[src/rtl/nrf_spi_sequencer.sv]
// nrf_spi_sequencer: SPI mode-0 master and frame sequencer for the nRF24L01 radio,
// with CE pulse timing and a latched, synchronised IRQ flag.
module nrf_spi_sequencer #(
    parameter int CLK_DIV      = 4,
    parameter int CSN_SETUP    = 2,
    parameter int CSN_HOLD     = 2,
    parameter int CSN_GAP      = 4,
    parameter int CE_PULSE_CYC = 750
) (
    input  logic       clk_clk,
    input  logic       reset_reset,
    input  logic       cmd_valid,
    output logic       cmd_ready,
    input  logic [7:0] cmd_byte,
    input  logic [5:0] cmd_len,
    input  logic [7:0] tx_data,
    input  logic       tx_valid,
    output logic       tx_ready,
    output logic [7:0] rx_data,
    output logic       rx_valid,
    output logic       busy,
    input  logic       ce_hold,
    input  logic       ce_pulse,
    input  logic       irq_clear,
    output logic       irq_pending,
    output logic       nrf_ce,
    output logic       nrf_csn,
    output logic       nrf_sck,
    output logic       nrf_mosi,
    input  logic       nrf_miso,
    input  logic       nrf_irq
);
    localparam int CEW = $clog2(CE_PULSE_CYC + 1);
    localparam logic [7:0] L_DIV = 8'(CLK_DIV);
    localparam logic [7:0] L_PER = 8'(2 * CLK_DIV - 1);
    localparam logic [7:0] L_SET = 8'(CSN_SETUP - 1);
    localparam logic [7:0] L_HLD = 8'(CSN_HOLD - 1);
    localparam logic [7:0] L_GAP = 8'(CSN_GAP - 1);

    typedef enum logic [2:0] {S_IDLE, S_SETUP, S_SHIFT, S_LOAD, S_HOLD, S_GAP} state_t;

    state_t           r_state, w_next;
    logic [7:0]       r_cnt, r_sh, r_rx;
    logic [2:0]       r_bit;
    logic [5:0]       r_len, r_idx;
    logic             r_rxv;
    logic [CEW-1:0]   r_ce_cnt;
    logic [1:0]       r_sync;
    logic             r_irq_d, r_irqp;
    logic             w_accept, w_edge, w_byte_end, w_fall;

    assign w_accept   = (r_state == S_IDLE) && cmd_valid;
    // w_edge marks the last SCK-high cycle: sample MISO, then SCK falls
    assign w_edge     = (r_state == S_SHIFT) && (r_cnt == L_PER);
    assign w_byte_end = w_edge && (r_bit == 3'd7);
    assign w_fall     = r_irq_d & ~r_sync[1];

    always_comb begin
        w_next = r_state;
        case (r_state)
            S_IDLE:  w_next = cmd_valid ? S_SETUP : S_IDLE;
            S_SETUP: w_next = (r_cnt == L_SET) ? S_SHIFT : S_SETUP;
            S_SHIFT: w_next = w_byte_end ? ((r_idx == r_len) ? S_HOLD : S_LOAD) : S_SHIFT;
            S_LOAD:  w_next = tx_valid ? S_SHIFT : S_LOAD;
            S_HOLD:  w_next = (r_cnt == L_HLD) ? S_GAP : S_HOLD;
            S_GAP:   w_next = (r_cnt == L_GAP) ? S_IDLE : S_GAP;
            default: w_next = S_IDLE;
        endcase
    end

    always_ff @(posedge clk_clk or posedge reset_reset) begin
        if (reset_reset) r_state <= S_IDLE;
        else r_state <= w_next;
    end

    always_ff @(posedge clk_clk or posedge reset_reset) begin
        if (reset_reset) begin
            r_cnt    <= '0;
            r_sh     <= '0;
            r_rx     <= '0;
            r_bit    <= '0;
            r_len    <= '0;
            r_idx    <= '0;
            r_rxv    <= 1'b0;
            r_ce_cnt <= '0;
            r_sync   <= 2'b11;
            r_irq_d  <= 1'b1;
            r_irqp   <= 1'b0;
        end else begin
            r_rxv <= 1'b0;
            r_cnt <= (w_next != r_state || w_edge) ? 8'd0 : r_cnt + 8'd1;
            if (w_accept) begin
                r_sh  <= cmd_byte;
                r_len <= (cmd_len > 6'd32) ? 6'd32 : cmd_len;
                r_idx <= '0;
                r_bit <= '0;
            end
            if (w_edge) begin
                r_sh  <= {r_sh[6:0], nrf_miso};
                r_bit <= r_bit + 3'd1;
            end
            if (w_byte_end) begin
                r_rx  <= {r_sh[6:0], nrf_miso};
                r_rxv <= 1'b1;
                r_idx <= r_idx + 6'd1;
            end
            if (r_state == S_LOAD && tx_valid) r_sh <= tx_data;
            r_ce_cnt <= ce_pulse ? CEW'(CE_PULSE_CYC) : (r_ce_cnt != '0) ? r_ce_cnt - 1'b1 : r_ce_cnt;
            r_sync   <= {r_sync[0], nrf_irq};
            r_irq_d  <= r_sync[1];
            r_irqp   <= w_fall | (r_irqp & ~irq_clear);
        end
    end

    assign cmd_ready   = (r_state == S_IDLE);
    assign busy        = (r_state != S_IDLE);
    assign tx_ready    = (r_state == S_LOAD) && tx_valid;
    assign rx_data     = r_rx;
    assign rx_valid    = r_rxv;
    assign irq_pending = r_irqp;
    assign nrf_ce      = ce_hold | (r_ce_cnt != '0);
    assign nrf_csn     = (r_state == S_IDLE) || (r_state == S_GAP);
    assign nrf_sck     = (r_state == S_SHIFT) && (r_cnt >= L_DIV);
    assign nrf_mosi    = (r_state == S_SHIFT) && r_sh[7];
endmodule

[config.mk]
export PLATFORM = ihp-sg13g2
export DESIGN_NAME = nrf_spi_sequencer
export DESIGN_NICKNAME = d
export VERILOG_FILES = /design/src/rtl/nrf_spi_sequencer.sv
export SDC_FILE = /design/constraint.sdc
export NUM_CORES = 1
export LEC_CHECK = 0
export BUFFER_PORTS_ARGS = -buffer_cell sg13g2_buf_2
export CAP_MARGIN = 20
export CORE_MARGIN = 24
export CORE_UTILIZATION = 55
export CTS_BUF_LIST = sg13g2_buf_4 sg13g2_buf_8
export CTS_CLUSTER_DIAMETER = 60
export CTS_CLUSTER_SIZE = 6
export DETAILED_ROUTE_END_ITERATION = 6
export PLACE_DENSITY = 0.82
export SETUP_SLACK_MARGIN = 0.02
export SLEW_MARGIN = 20
export SYNTH_ARGS = -nofsm -noshare
export SYNTH_HDL_FRONTEND = slang
export SYNTH_SLANG_ARGS = --single-unit
[constraint.sdc]
create_clock -name clk_clk -period 2.1 [get_ports clk_clk]
set_input_delay 0.42 -clock clk_clk [delete_from_list [all_inputs] [get_ports clk_clk]]
set_output_delay 0.42 -clock clk_clk [all_outputs]
set_load 0.01 [all_outputs]
==> impl_metrics.json, run 1 <==
{
  "status": "complete, but fails checks",
  "violations": "max-fanout violations",
  "synth_top_area_share": 0.542,
  "ant_nets": 0,
  "finalCritPeriodShare": 0.910,
  "metal4WireLength_um": 266,
  "die_area_um2": 20900,
  "synth_compound_area_frac": 0.0945,
  "yosysWarnings": 1,
  "ys_seq_elements": 57,
  "place_congestion": 0.483,
  "critPathKind": "flip-flop to primary output",
  "fmax_mhz": 523,
  "cpMaxStageDelayCell": "or4_1",
  "initial_utilization": 0.588,
  "r2r-start": "r_cnt[0]",
  "hold_start": "r_sync[0]",
  "power_switching_mw": 0.576,
  "drv_fanout": 1,
  "avgSynthCellArea_um2": 17.7,
  "row_count": 24,
  "slew_violations": 0,
  "gr-usage-metal3": 0.0773,
  "io_pins": 48,
  "cp_cell_sequence": "or4_1, nor3_1, nand2_1, or4_1, buf_2",
  "critPathMaxStageDelay_ns": 0.26,
  "setup-tns-final_ns": 0,
  "die_w_um": 145,
  "synthSimpleGateAreaFrac": 0.223,
  "final-setup-viol-count": 0,
  "hold_buffers": 0,
  "metal3WireLength_mm": 3.16,
  "seq_power_share": 0.584,
  "drive_above_1_share": 0.185,
  "dpl-instance-area_um2": 5600,
  "power_mw": 2.93,
  "final_area_um2": 6030,
  "worst_path_most_repeated_cell": "or4_1",
  "slew_headroom": 0.813,
  "area_growth_pct": 17.2,
  "clk_latency_ns": 0.32,
  "vias_per_cell": 5.99,
  "final_hold_viol_count": 0,
  "synthCells": 290,
  "seq_area_um2": 2790,
  "synthesis.area_um2": 5150,
  "grt_antenna_before_repair": 0,
  "drt-pass1-iter-count": 4,
  "fill_cells": 430,
  "grtUsageTotal": 0.0607,
  "nets": 398,
  "grt_use_metal2": 0.178,
  "grt_use_metal4": 0,
  "cp.required_ns": 1.68,
  "drt-total-wl_mm": 9.02,
  "cts_tree": "done",
  "vdd_drop_max_mv": 5.82,
  "tapCellCount": 0,
  "synth_cell_types": 33,
  "drv_cap": 0,
  "skew_ns": 0.00340,
  "p_comb_frac": 0.110,
  "io_buffers": 47,
  "numCtsBuffers": 17,
  "vias": 2230,
  "synth_comb_area_leader": "simple AND/OR/NAND/NOR gates",
  "busiest_layer": "Metal2",
  "path_max_fanout": 5,
  "synth_area_leader_cell": "dfrbpq_1",
  "clockBufferDepth": 2,
  "wl_per_cell_um": 24.2,
  "die_y_um": 145,
  "metal2_length_mm": 5.59,
  "clkTransAtPathRegs_ns": 0.03,
  "grt_max_degree": 17,
  "tightest_slew_ns": 0.470,
  "antenna_cells": 0,
  "cts_setup_buffers": 0,
  "multi_input_area_um2": 2100,
  "hold_class": "flip-flop to flip-flop",
  "power-per-cell-area_nw_per_um2": 486,
  "rsz0062_at_grt": "false",
  "crit_arrival_ns": 1.49,
  "cp-start-kind": "flip-flop",
  "synth_xor_area_frac": 0.0423,
  "drc": 0,
  "swShare": 0.197,
  "p_int_mw": 2.35,
  "syn_nets": 321,
  "period_minus_slack_ns": 1.91,
  "cp-end-kind": "primary output",
  "grt_remaining_overflow": 0,
  "first_global_vias": 2267,
  "dp_hpwl_mm": 6.99,
  "htree_levels": 4,
  "synth.top_cells.by_area": "dfrbpq_1 (54%), o21ai_1 (5.5%), mux2_1 (4.9%), nand2_1 (3.1%), nor2_1 (2.8%)",
  "cts_resized": 0,
  "grt_pass1_wl_mm": 14.5,
  "ys_seq_area_frac": 0.542,
  "muxShareOfSynthArea": 0.0493,
  "crit_start": "r_ce_cnt[0]",
  "leakage_nw": 206,
  "first_iter_violations": 157,
  "core_um2": 8750,
  "clkPwrFrac": 0.306,
  "cts_root_buf": "buf_4",
  "cts_sinks": 57
}
per-stage QoR:
stage	std cells	utilization	hold slack (ns)	setup WS [ns]
2_1_floorplan	290	-	0.184	0.473
3_3_place_gp	348	0.640	0.186	0.634
3_5_place_dp	348	0.640	0.189	0.581
4_1_cts	372	0.689	0.188	0.199
5_1_grt	372	0.689	0.177	0.108
6_report	372	0.689	0.195	0.189
registers in the layout, summed over array words and instances (netlist names), 2 cells and up:
signal and flops:
r_idx 6, r_sh 8, r_ce_cnt 10, r_state 3, r_cnt 8, rx_data 8, r_len 6, r_sync 2
r_bit 3
cell usage after synthesis, drive strengths merged:
master	count
nand3	9
a21o	1
and3	2
nand3b	2
o21ai	31
nor4	8
buf	10
nor3	11
a21oi	6
nor2	20
or4	4
dfrbpq	57
nand2	22
xnor2	7
or3	1
nand4	7
xor2	8
a22oi	2
a221oi	8
inv	23
nand2b	13
mux2	14
or2	10
and2	4
and4	2
nor2b	8
routing by layer:
layer	share of wire	up-vias
Metal5	0	-
Metal4	0.030	0
Metal3	0.35	47
Metal2	0.62	977
Metal1	-	1206
cell type report:
type / count / share of cell area
repair buffers: 68 / 0.0960
clock buffers: 17 / 0.0650
flip-flops and latches: 57 / 0.463
inverters: 23 / 0.0208
multi-input cells: 200 / 0.349
clock inverters: 7 / 0.00632
kinds of logic (layout without fill, tap and decap cells):
| logic type | after synthesis | after routing |
|---|---|---|
| simple gates | 123 | 123 |
| flops | 57 | 57 |
| compound gates | 48 | 48 |
| buf+inv | 33 | 115 |
| xor+xnor | 15 | 15 |
| mux | 14 | 14 |
power groups by stage:
stage	sequential [mW]	combinational, mW	clock [mW]
floorplan	1.70	0.249	0
global placement	1.72	0.307	0
detailed placement	1.72	0.319	0
CTS	1.71	0.322	0.914
global route	1.72	0.365	0.971
finish	1.71	0.321	0.897
critical path: cells and delay by family (launching register included):
kind / cells / cell delay [ns]
DFF: 1 / 0.21
buffers and inverters: 1 / 0.09
and+or+nand+nor: 4 / 0.88
worst paths after layout:
path / slack, ns / to / depth (start not counted)
min in group asynchronous: 0.40 / r_ce_cnt[7] / 2
setup reg to reg: 0.60 / rx_data[4] / 5
hold reg to reg: 0.19 / r_sync[1] / 0
hold / removal: 0.19 / r_sync[1] / 0
max in group asynchronous: 1.18 / rx_data[1] / 4
setup / recovery: 0.19 / nrf_ce / 5
cell usage in the layout (no fill, tap or decap), types with 6 or more instances in the layout:
master / instances
dfrbpq_1: 57
buf_2: 47
o21ai_1: 31
inv_1: 30
nand2_1: 22
buf_1: 21
nor2_1: 20
buf_8: 16
mux2_1: 14
nand2b_1: 12
nor3_1: 10
or2_1: 10
nand3_1: 9
xor2_1: 8
a221oi_1: 8
nor4_1: 7
nor2b_1: 7
xnor2_1: 7
nand4_1: 7
a21oi_1: 6
Note: power is estimated with default switching activity, not from simulation.
==> inputs of run 2 (changes only) <==
Settings changed: ABC_AREA set to 1, CORE_UTILIZATION 55 to 58, PLACE_DENSITY 0.82 to 0.85.
==> impl_metrics.json, run 2 <==
{
  "dp_slack_ns": 0.492,
  "crit_start": "r_ce_cnt[0]",
  "area_growth_pct": 17.9,
  "avgSynthCellArea_um2": 15.3,
  "dp_hpwl_mm": 6.90,
  "ys_seq_elements": 57,
  "critPathMaxStageDelay_ns": 0.19,
  "utilization": 0.712,
  "die_area_um2": 20200,
  "path_max_fanout": 3,
  "period_minus_slack_ns": 1.89,
  "largest_reg_flops": 10,
  "reg2regPathDepth": 9,
  "final_hold_viol_count": 0,
  "first_iter_violations": 147,
  "leakage_nw": 188,
  "ys_seq_area_frac": 0.544,
  "grtUsageTotal": 0.0639,
  "cts_root_buf": "buf_4",
  "grt_max_degree": 17,
  "cp.required_ns": 1.68,
  "row_count": 24,
  "final-setup-viol-count": 0,
  "drive_above_1_share": 0.191,
  "crit_arrival_ns": 1.47,
  "synth_ff_type": "dfrbpq_1",
  "fmax_mhz": 529,
  "syn_nets": 366,
  "layout_common_cells": "nand2_1 (57), dfrbpq_1 (57), inv_1 (53), buf_2 (47), a21oi_1 (34)",
  "synth_top_area_share": 0.544,
  "finalCritPeriodShare": 0.900,
  "grt_pass1_wl_mm": 14.2,
  "status": "complete, but fails checks",
  "wl_per_cell_um": 20.8,
  "skew_ns": 0.00423,
  "io_pins": 48,
  "vias_per_cell": 5.61,
  "cts_tree": "done",
  "cp_cell_sequence": "nor2_2, nand2b_2, nor2_2, nand2_1, nor2_2, nand2b_2, nor2_2, nand3_1, inv_1, nand2b_1, buf_2",
  "clk_latency_ns": 0.33,
  "largest_register": "r_ce_cnt",
  "setup-tns-final_ns": 0,
  "drt-total-wl_mm": 8.70,
  "grt_antenna_before_repair": 0,
  "hold_class": "flip-flop to flip-flop",
  "cts_resized": 0,
  "drt-pass1-iter-count": 4,
  "r2r_setup_slack_ns": 0.64,
  "numCtsBuffers": 17,
  "cpMaxStageDelayCell": "dfrbpq_1",
  "crit_end": "nrf_ce",
  "violations": "max-fanout violations",
  "antenna_cells": 0,
  "grt_remaining_overflow": 0,
  "ant_nets": 0,
  "first_global_vias": 2373,
  "tapCellCount": 0,
  "cts_sinks": 57,
  "rsz0062_at_grt": "false",
  "cp-end-kind": "primary output",
  "drv_cap": 0,
  "nets": 444,
  "power-per-cell-area_nw_per_um2": 537,
  "power_mw": 3.25,
  "place_congestion": 0.510,
  "cp-start-kind": "flip-flop",
  "die_w_um": 142,
  "initial_utilization": 0.604,
  "synthTopCellsByCount": "dfrbpq_1 (57), nand2_1 (57), inv_1 (46)",
  "core_um2": 8490,
  "r2r-start": "r_cnt[0]",
  "drc": 0,
  "htree_levels": 4,
  "slew_headroom": 0.881,
  "synth_cell_types": 24,
  "die_y_um": 142,
  "synthCells": 335,
  "synthesis.area_um2": 5130,
  "tightest_slew_ns": 0.297,
  "hold_start": "r_sync[0]",
  "drv_fanout": 1,
  "critPathKind": "flip-flop to primary output",
  "worst_path_most_repeated_cell": "nor2_2",
  "setup_slack_ns": 0.210,
  "slew_violations": 0,
  "r2r-end": "r_cnt[5]",
  "clockBufferDepth": 2,
  "hold_buffers": 0,
  "clkTransAtPathRegs_ns": 0.03,
  "cts_setup_buffers": 0,
  "io_buffers": 47,
  "synth_area_leader_cell": "dfrbpq_1",
  "yosysWarnings": 1,
  "vdd_drop_max_mv": 6.35,
  "synth.top_cells.by_area": "dfrbpq_1 (54%), nand2_1 (8.1%), a21oi_1 (6.0%), inv_1 (4.9%), nor2_1 (4.7%)",
  "vias": 2345
}
==> run 2: worst min path at each step <==
| stage | slack [ns] | end | cells after the start |
|---|---|---|---|
| floorplan | 0.18 | r_sync[1] | 0 |
| global placement | 0.18 | r_sync[1] | 0 |
| detailed placement | 0.19 | r_sync[1] | 0 |
| CTS | 0.19 | r_sync[0] | 2 |
| global route | 0.17 | r_sync[0] | 2 |
| finish | 0.19 | r_sync[1] | 0 |
==> run 2: worst max-delay path, delay by kind of cell, from the launching register on <==
| family | cells | cell delay (ns) |
|---|---|---|
| buffers and inverters | 2 | 0.17 |
| DFF | 1 | 0.19 |
| and+or+nand+nor | 9 | 0.79 |
==> run 2: where the power goes <==
| part | total, mW | internal, mW | switching, mW |
|---|---|---|---|
| Sequential | 1.76 | 1.69 | 0.0697 |
| Combinational | 0.593 | 0.223 | 0.370 |
| Clock | 0.893 | 0.582 | 0.311 |
==> run 2: kinds of logic after synthesis <==
kind of cell | count (synthesis) | synth area share
AND/OR/NAND/NOR | 145 | 0.233
AO/OA/AOI/OAI | 65 | 0.119
flip-flops | 57 | 0.544
buffers and inverters | 55 | 0.0665
XOR/XNOR | 13 | 0.0368
==> run 2: routing by layer <==
metal	GRT usage	part of all wire	wire length (µm)
Metal3	0.101	0.43	3710
Metal2	0.161	0.55	4820
Metal4	0	0.020	172
Metal5	0	0	0
==> run 2: stage by stage <==
stage | std cells | area, µm² | hold slack [ns]
after global routing | 418 | 6050 | 0.175
after CTS | 417 | 6040 | 0.187
after detailed placement | 393 | 5610 | 0.186
final | 418 | 6050 | 0.194
after floorplan | 335 | 5130 | 0.184
after global placement | 393 | 5610 | 0.184
==> run 2: layout make-up <==
cell class	count	area, µm²
multi-input combinational	223	2000
inverter	48	265
timing repair buffer	66	564
clock buffer	17	392
clock inverter	7	38.1
fill	421	2440
sequential	57	2790
==> inputs of run 3 (changes only) <==
Settings changed: CORE_UTILIZATION 58 to 31, PLACE_DENSITY 0.85 to 0.51.
==> impl_metrics.json, run 3 (synthesized netlist as in run 2, its figures left out) <==
{
  "status": "complete, but fails checks",
  "violations": "max-fanout violations",
  "clockBufferDepth": 2,
  "ant_nets": 0,
  "tightest_slew_ns": 0.278,
  "critPathKind": "flip-flop to primary output",
  "row_count": 33,
  "cts_sinks": 57,
  "dp_slack_ns": 0.553,
  "cts_setup_buffers": 0,
  "rsz0062_at_grt": "false",
  "setup_slack_ns": 0.227,
  "die_y_um": 177,
  "leakage_nw": 644,
  "largest_register": "r_ce_cnt",
  "die_w_um": 177,
  "drt-total-wl_mm": 9.48,
  "slew_violations": 0,
  "period_minus_slack_ns": 1.87,
  "cts_root_buf": "buf_4",
  "io_buffers": 47,
  "hold_buffers": 0,
  "utilization": 0.379,
  "hold-worst-slack_ns": 0.194,
  "grt_pass1_wl_mm": 15.4,
  "final_area_um2": 6060,
  "numCtsBuffers": 17,
  "area_growth_pct": 18.2,
  "grtUsageTotal": 0.0443,
  "cts_tree": "done",
  "drive_above_1_share": 0.193,
  "dp_cells": 396,
  "drv_fanout": 1,
  "first_iter_violations": 84,
  "initial_utilization": 0.321,
  "final-setup-viol-count": 0,
  "clk_latency_ns": 0.33,
  "nets": 446,
  "layout_common_cells": "nand2_1 (57), dfrbpq_1 (57), inv_1 (53), buf_2 (48), a21oi_1 (34)",
  "htree_levels": 4,
  "grt_remaining_overflow": 0,
  "fill_cells": 1043,
  "power_mw": 3.27,
  "cp-start-kind": "flip-flop",
  "drc": 0,
  "power-per-cell-area_nw_per_um2": 540,
  "dpl-instance-area_um2": 5630,
  "antenna_cells": 0,
  "cp-end-kind": "primary output",
  "largest_reg_flops": 10,
  "place_congestion": 0.519,
  "grt_antenna_before_repair": 0,
  "tapCellCount": 0,
  "first_global_vias": 2496,
  "fmax_mhz": 534,
  "core_um2": 16000,
  "path_max_fanout": 4,
  "setup-tns-final_ns": 0,
  "die_area_um2": 31200,
  "crit_arrival_ns": 1.45,
  "cts_resized": 0,
  "reg2regPathDepth": 8,
  "wl_per_cell_um": 22.6,
  "vdd_drop_max_mv": 7.47,
  "finalCritPeriodShare": 0.892,
  "dp_hpwl_mm": 7.47,
  "drv_cap": 0,
  "slew_headroom": 0.889,
  "instances_no_fill": 420,
  "vias_per_cell": 5.50,
  "whs_path_depth": 0,
  "grt_max_degree": 17,
  "io_pins": 48,
  "cp.required_ns": 1.68,
  "vias": 2309,
  "clkTransAtPathRegs_ns": 0.03,
  "skew_ns": 0.00395,
  "hold_class": "flip-flop to flip-flop",
  "final_hold_viol_count": 0,
  "drt-pass1-iter-count": 4
}
[run 3: layer usage]
metal / wire length, µm / vias up / share of wire / global-route usage
Metal1: - / 1285 / - / -
Metal2: 4960 / 1018 / 0.52 / 0.106
Metal3: 4510 / 6 / 0.48 / 0.0748
Metal4: 16 / 0 / 0.0017 / 0
Metal5: 0 / - / 0 / 0
[run 3: worst paths after layout]
| kind | startpoint | to | slack, ns |
|---|---|---|---|
| hold / removal | r_sync[0] | r_sync[1] | 0.19 |
| hold reg to reg | r_sync[0] | r_sync[1] | 0.19 |
| setup / recovery | r_ce_cnt[0] | nrf_ce | 0.23 |
| min in group asynchronous | reset_reset | r_ce_cnt[4] | 0.47 |
| max in group asynchronous | reset_reset | r_sh[4] | 1.16 |
| setup reg to reg | r_cnt[0] | rx_data[4] | 0.62 |
[run 3: critical path, stage by stage, from the launching register on]
cell and delay [ns]:
dfrbpq_1 0.19, nor2_2 0.08, nand2b_2 0.07, nor2_2 0.07, nand2_1 0.09, nor2_2 0.08, nand2b_2 0.07, nor2_2 0.07
nand3_1 0.16, inv_1 0.08, nand2b_1 0.06, buf_2 0.09
[run 3: cell type report]
class                      instances  area (µm²)  share of cell area
multi-input combinational        223        2000               0.329
sequential                        57        2790               0.461
timing repair buffer              68         581              0.0958
clock buffer                      17         392              0.0646
inverter                          48         265              0.0437
clock inverter                     7        38.1             0.00628
[run 3: report_power, final]
part | internal, mW | switching (mW)
clock network | 0.582 | 0.327
logic | 0.225 | 0.379
registers | 1.69 | 0.0661
